## config.mk

```make
export PLATFORM = ihp-sg13g2
export DESIGN_NAME = reg_dump
export DESIGN_NICKNAME = d
export VERILOG_FILES = /design/src/rtl/reg_dump_pkg.sv /design/src/rtl/reg_dump.sv
export SDC_FILE = /design/constraint.sdc
export NUM_CORES = 1
export LEC_CHECK = 0
export ABC_AREA = 1
export CAP_MARGIN = 20
export CORE_UTILIZATION = 50
export CTS_CLUSTER_DIAMETER = 80
export DETAILED_ROUTE_END_ITERATION = 6
export DONT_BUFFER_PORTS = 1
export HOLD_SLACK_MARGIN = 0.03
export PLACE_DENSITY = 0.77
export SLEW_MARGIN = 20
export SYNTH_ARGS = -nofsm -noshare
export SYNTH_HDL_FRONTEND = slang
export SYNTH_SLANG_ARGS = --single-unit
export TNS_END_PERCENT = 10
```

## constraint.sdc

```tcl
create_clock -name clk_i -period 2.9 [get_ports clk_i]
set_input_delay 0.145 -clock clk_i [delete_from_list [all_inputs] [get_ports clk_i]]
set_output_delay 0.145 -clock clk_i [all_outputs]
set_load 0.05 [all_outputs]
```

## src/rtl/reg_dump_pkg.sv

```systemverilog
// rtl/reg_dump_pkg.sv - shared FSM state type and default register-file geometry for reg_dump.
package reg_dump_pkg;

  typedef enum logic [1:0] {
    IDLE = 2'd0,
    READ = 2'd1,
    SEND = 2'd2,
    FIN  = 2'd3
  } state_e;

  localparam int REG_NUM_REGS = 32;
  localparam int REG_ADDR_W   = 5;
  localparam int REG_DATA_W   = 32;

endpackage

```

## src/rtl/reg_dump.sv

```systemverilog
// rtl/reg_dump.sv - walks the register-file read port x0..x(N-1) and streams {addr, value} beats.
// Define REG_DUMP_NONZERO_ONLY_EN to skip zero-valued registers (the last register is always sent).
module reg_dump
  import reg_dump_pkg::*;
#(
  parameter int NUM_REGS = REG_NUM_REGS,
  parameter int ADDR_W   = REG_ADDR_W,
  parameter int DATA_W   = REG_DATA_W
) (
  input  logic              clk_i,
  input  logic              rst_i,
  input  logic              start_i,
  output logic              busy_o,
  output logic              done_o,
  output logic [ADDR_W-1:0] rf_addr_o,
  input  logic [DATA_W-1:0] rf_data_i,
  output logic              out_valid_o,
  input  logic              out_ready_i,
  output logic [ADDR_W-1:0] out_addr_o,
  output logic [DATA_W-1:0] out_data_o,
  output logic              out_last_o
);

  localparam logic [ADDR_W-1:0] LAST_IDX = ADDR_W'(NUM_REGS - 1);

  state_e            state_q;
  logic [ADDR_W-1:0] idx_q;
  logic [ADDR_W-1:0] idx_d;
  logic              is_last;
  logic              busy_q;
  logic              done_q;
  logic              valid_q;
  logic              last_q;
  logic [ADDR_W-1:0] out_addr_q;
  logic [DATA_W-1:0] out_data_q;

  // The terminal compare always precedes the increment, so idx_q never wraps.
  assign idx_d   = idx_q + ADDR_W'(1);
  assign is_last = (idx_q == LAST_IDX);

  always_ff @(posedge clk_i or posedge rst_i) begin
    if (rst_i) begin
      state_q    <= IDLE;
      idx_q      <= '0;
      busy_q     <= 1'b0;
      done_q     <= 1'b0;
      valid_q    <= 1'b0;
      last_q     <= 1'b0;
      out_addr_q <= '0;
      out_data_q <= '0;
    end else begin
      case (state_q)
        IDLE: begin
          done_q <= 1'b0;
          if (start_i) begin
            state_q <= READ;
            idx_q   <= '0;
            busy_q  <= 1'b1;
          end
        end
        READ: begin
`ifdef REG_DUMP_NONZERO_ONLY_EN
          if ((rf_data_i == '0) && !is_last) begin
            idx_q <= idx_d;
          end else
`endif
          begin
            out_data_q <= rf_data_i;
            out_addr_q <= idx_q;
            last_q     <= is_last;
            valid_q    <= 1'b1;
            state_q    <= SEND;
          end
        end
        SEND: begin
          // Beat registers double as the holding stage while the sink stalls.
          if (out_ready_i) begin
            valid_q <= 1'b0;
            last_q  <= 1'b0;
            if (is_last) begin
              state_q <= FIN;
              done_q  <= 1'b1;
            end else begin
              idx_q   <= idx_d;
              state_q <= READ;
            end
          end
        end
        FIN: begin
          done_q  <= 1'b0;
          busy_q  <= 1'b0;
          state_q <= IDLE;
        end
        default: state_q <= IDLE;
      endcase
    end
  end

  assign busy_o      = busy_q;
  assign done_o      = done_q;
  assign rf_addr_o   = idx_q;
  assign out_valid_o = valid_q;
  assign out_last_o  = last_q;
  assign out_addr_o  = out_addr_q;
  assign out_data_o  = out_data_q;

endmodule

```

## After elaboration in Yosys (flattened, before gate mapping)

Index checks and enable logic that the tools add are counted.

- Mux-type cells: 16
- Equality and inequality tests: 8
- Reductions and logical operators: 11
- $add $sub $neg: 1

Operators with widths:

| cell | count |
|---|---|
| 5-bit 2-to-1 mux | 3 |
| 5-bit case mux with 2 select lines | 1 |
| 2-bit inequality test, second input constant | 4 |
| 1-bit case mux with 2 select lines | 4 |
| 2-bit case mux with 4 select lines | 1 |
| 2-bit nonzero test | 4 |
| 2-bit 2-to-1 mux | 3 |
| 2-bit AND reduction | 3 |
| 5-bit by 1-bit adder with 5-bit output, second input constant | 1 |
| 5-bit == test, second input constant | 1 |
| 2-bit == test, second input constant | 2 |
| 1-bit 2-to-1 mux | 4 |
| 4-bit AND reduction | 1 |
| 3-bit AND reduction | 1 |
| 2-bit by 1-bit == test with 1-bit output, second input constant | 1 |
| 2-bit zero test | 1 |
| 2-bit OR reduction | 1 |

- Bits in registers: 48
- Bits of input ports: 36
- Word-level logic and storage cells: 44
- Output and inout port bits: 46

## Depth between registers and ports, before layout

- Depth after elaboration: 4
- Mapped depth: 7
- Depth with buffers taken out: 7

## Worst setup path before layout

OpenSTA, ideal clock, no wires.

- Path kind: register to register
- Start: register idx_q[1] (netlist: rf_addr_o[1])
- End: register idx_q[3] (netlist: rf_addr_o[3])
- Path buffers: 0
- Slack: 1.861 ns
- Clock period less this slack: 1.039 ns
- Arrival time: 0.921 ns
- Library setup time: 0.118 ns
- Stages on the path, launching flop included: 7
- Required time: 2.782 ns
- Path through: dfrbpq_1 nand2_2 nor3_2 nand3_1 nand2_2 nand2_1 nand2_1

- Word-level cells in the longest chain between the ends: 4
- Elaborated cells on any way between the ends: 7
- Classes of those cells: add/sub: 1; eq/ne: 2; mux: 3; reduce/logical: 1

Ends and longest elaborated chain:

| element | line | source |
|---|---|---|
| start: declaration | reg_dump.sv:27 | `logic [ADDR_W-1:0] idx_q;` |
| start signal: assignment | reg_dump.sv:84 | `idx_q <= idx_d;` |
| 5-bit by 1-bit adder with 5-bit output | reg_dump.sv:38 | `assign idx_d = idx_q + ADDR_W'(1);` |
| 5-bit 2-to-1 mux | reg_dump.sv:80 | `if (is_last) begin` |
| 5-bit 2-to-1 mux | reg_dump.sv:77 | `if (out_ready_i) begin` |
| 5-bit case mux with 2 select lines | reg_dump.sv:52 | `case (state_q)` |

Several ways; a longest one is shown, not always the timed one. The select of a mux whose other input is x is not followed.
A chain may end at the register's enable or synchronous reset.

## Worst setup path in the final report

- Start: register state_q[0]
- End: register out_data_q[24] (netlist: out_data_o[24])

- Word-level cells in the longest chain between the ends: 1

Ends and longest elaborated chain:

| element | line | source |
|---|---|---|
| start: declaration | reg_dump.sv:26 | `state_e state_q;` |
| start signal: assignment | reg_dump.sv:43 | `state_q <= IDLE;` |
| start signal: assignment | reg_dump.sv:56 | `state_q <= READ;` |
| start signal: assignment | reg_dump.sv:72 | `state_q <= SEND;` |
| 2-bit by 1-bit == test with 1-bit output | reg_dump.sv:52 |  |
| end signal: assignment | reg_dump.sv:68 | `out_data_q <= rf_data_i;` |
| end: declaration | reg_dump.sv:35 | `logic [DATA_W-1:0] out_data_q;` |

No other way between the ends.

==> results.sh <==
export IMPL_area_growth_pct=16.3
export IMPL_drive_above_1_share_pct=8.42
export IMPL_synthMuxAreaShare_pct=17.6
export IMPL_path_clk_slew_ns=0.04
export IMPL_io_buffer_count=0
export IMPL_ys_seq_elements=48
export IMPL_crit_top_cell="buf_1"
export IMPL_cp_cell_sequence="inv_1 > nor2_1 > buf_1 > buf_1 > buf_1 > mux2_1"
export IMPL_arrival_ns=1.51
export IMPL_critPathLaunchType="flop"
export IMPL_dp_hpwl_mm=5.38
export IMPL_cap_violations=0
export IMPL_period_share_pct=48.6
export IMPL_synth_comb_area_leader="multiplexers"
export IMPL_grt_overflow=0
export IMPL_die_w_um=119
export IMPL_hold_viol_final=0
export IMPL_cts_tree="built"
export IMPL_yosysWarnings=1
export IMPL_slew_headroom_pct=86.8
export IMPL_finalCriticalPeriod_ns=1.41
export IMPL_dr_wl_metal4_um=71
export IMPL_wl_per_cell_um=37.2
export IMPL_wl_metal3_mm=2.73
export IMPL_hp_class="in -> reg"
export IMPL_ioPinCount=82
export IMPL_vias=1211
export IMPL_synth_area_top_cells="dfrbpq_1 67%, mux2_1 17%, nand2_1 3.3%"
export IMPL_finalWeightedCongestion=0.487
export IMPL_first_iter_violations=65
export IMPL_tightest_slew_ns=0.330
export IMPL_worstSetupPathType="reg -> reg"
export IMPL_worstPathMaxFanout=8
export IMPL_nNetsFinal=228
export IMPL_vias_per_cell=6.37
export IMPL_ir_worst_vdd_uv=4270
export IMPL_clkLatencyLatePin_ns=0.23
export IMPL_layoutNonFillerInstCount=190
export IMPL_syn_nets=185
export IMPL_htree_levels=3
export IMPL_skew_ns=0.00435
export IMPL_netlist_instances=149
export IMPL_cts_buffers=9
export IMPL_dp_cells=157
export IMPL_setup_violations=0
export IMPL_synthXorXnorAreaFrac_pct=0
export IMPL_ys_seq_area_share_pct=66.9
export IMPL_ys_types=19
export IMPL_synth_compound_area_share_pct=2.22
export IMPL_num_antenna_cells=0
export IMPL_fin_area_mm2=0.00409
export IMPL_rsz0062_at_grt="false"
export IMPL_syn_mean_instance_area_um2=23.6
export IMPL_die_h_um=119
export IMPL_cp_required_ns=3.00
export IMPL_core_mm2=0.00663
export IMPL_synth_top_cell_area_share_pct=66.9
export IMPL_crit_slowest_cell="buf_1"
export IMPL_syn_area_mm2=0.00351
export IMPL_antenna_found_initial=0
export IMPL_setup_tns_final_ns=0
export IMPL_crit_path_end_kind="flop"
export IMPL_route_detailed_drc=0
export IMPL_drtPass1Iterations=4
export IMPL_clkSinkCount=48
export IMPL_clk_path_buf_depth=2
export IMPL_cts_root_buf="buf_4"
export IMPL_wl_metal2_mm=4.27
export IMPL_place_area_mm2=0.00356
export IMPL_track_usage_pct=6.41
export IMPL_num_rows=21
export IMPL_grt_pass1_wl_mm=9.45
export IMPL_cts_resized_gates=0
export IMPL_synth_top_cell_by_area="dfrbpq_1"
export IMPL_grt_start_max_net_pins=9
export IMPL_n_tap_cell=0
export IMPL_start_util_pct=53.0
export IMPL_drv_fanout=0
export IMPL_fmax_ghz=0.710
export IMPL_cpPeakStageDelay_ns=0.24
export IMPL_antenna_left=0
export IMPL_p_per_area_mw_per_mm2=627
export IMPL_post_route_util_pct=61.6
export IMPL_outcome="finished clean"
export IMPL_wirelength_mm=7.08
export IMPL_p_leak_uw=0.187
export IMPL_synth_simple_gate_area_share_pct=10.1
export IMPL_maxSlewViolCount=0
export IMPL_design_die_area_mm2=0.0141
export IMPL_grt_pass1_vias=1199
through the flow:
| step | worst slack (ns) | hold WS (ns) | power (uW) |
|---|---|---|---|
| final | 1.49 | 0.0532 | 2560 |
| after global routing | 1.37 | 0.0279 | 2660 |
| after CTS | 1.50 | 0.0349 | 2550 |
| after detailed placement | 1.51 | 0.275 | 2310 |
| after global placement | 1.61 | 0.275 | 2270 |
| after floorplan | 1.71 | 0.274 | 2180 |
state kept, by name, indices dropped and copies added, names as in the netlist:
name         cells
busy_o           1
done_o           1
out_addr_o       5
out_data_o      32
out_last_o       1
out_valid_o      1
rf_addr_o        5
state_q          2
what timing repair did:
item | in CTS | in global routing
setup buffers | 0 | 0
endpoints found under the hold margin | 0 | 24
hold buffers | 0 | 24
critical path, delay by kind of cell (launching register included):
kind	cells	cell delay, ns
buf+inv	4	0.71
flops	1	0.21
mux	1	0.22
simple gates	1	0.13
power by group:
| part | switching (uW) | internal, uW |
|---|---|---|
| sequential | 590 | 1300 |
| combinational | 176 | 257 |
| clock | 129 | 114 |
per-layer routing:
| metal | vias to the layer above | track usage (%) | share of wire (%) |
|---|---|---|---|
| Metal5 | - | 0 | 0 |
| Metal4 | 0 | 0 | 1.0 |
| Metal3 | 19 | 9.64 | 39 |
| Metal2 | 566 | 16.9 | 60 |
| Metal1 | 626 | - | - |
worst paths after layout:
check | from | endpoint | slack [ns] | depth (start not counted)
worst max register to register | state_q[0] | out_data_o[24] | 1.49 | 6
worst min register to register | state_q[1] | busy_o | 0.32 | 1
worst max-delay path | state_q[0] | out_data_o[24] | 1.49 | 6
max in group asynchronous | rst_i | out_data_o[27] | 2.13 | 4
worst min-delay path | rf_data_i[23] | out_data_o[23] | 0.05 | 1
min in group asynchronous | rst_i | out_data_o[20] | 0.07 | 1
synth_stat cells (all sizes together):
| cell | instances |
|---|---|
| a21o | 1 |
| a21oi | 5 |
| a22oi | 1 |
| buf | 5 |
| dfrbpq | 48 |
| inv | 12 |
| mux2 | 34 |
| nand2 | 19 |
| nand3 | 9 |
| nand4 | 1 |
| nor2 | 9 |
| nor2b | 1 |
| nor3 | 3 |
| o21ai | 1 |
cells by family (layout without fill, tap and decap cells):
group	after synthesis	count (layout)
muxes	34	34
DFF	48	48
AOI/OAI and AO/OA	8	8
and+or+nand+nor	42	42
buffers and inverters	17	58
layout make-up:
type | count | area (um^2)
clock buffers | 9 | 131
fillers | 316 | 2540
inverters | 12 | 67.1
multi-input cells | 84 | 1050
flip-flops and latches | 48 | 2350
repair buffers | 37 | 486
cells in the final DEF, fill, tap and decap left out:
cell type	instances
nor2b_1	1
nor3_2	1
o21ai_1	1
mux2_1	33
nor3_1	2
a21o_1	1
nor2_1	8
nor2_2	1
nand2_2	3
nand4_1	1
a21oi_1	5
inv_1	11
buf_1	13
buf_4	9
nand3_1	9
inv_2	1
dlygate4sd3_1	24
nand2_1	16
dfrbpq_1	48
a22oi_1	1
mux2_2	1
Note: power is estimated with default switching activity, not from simulation.
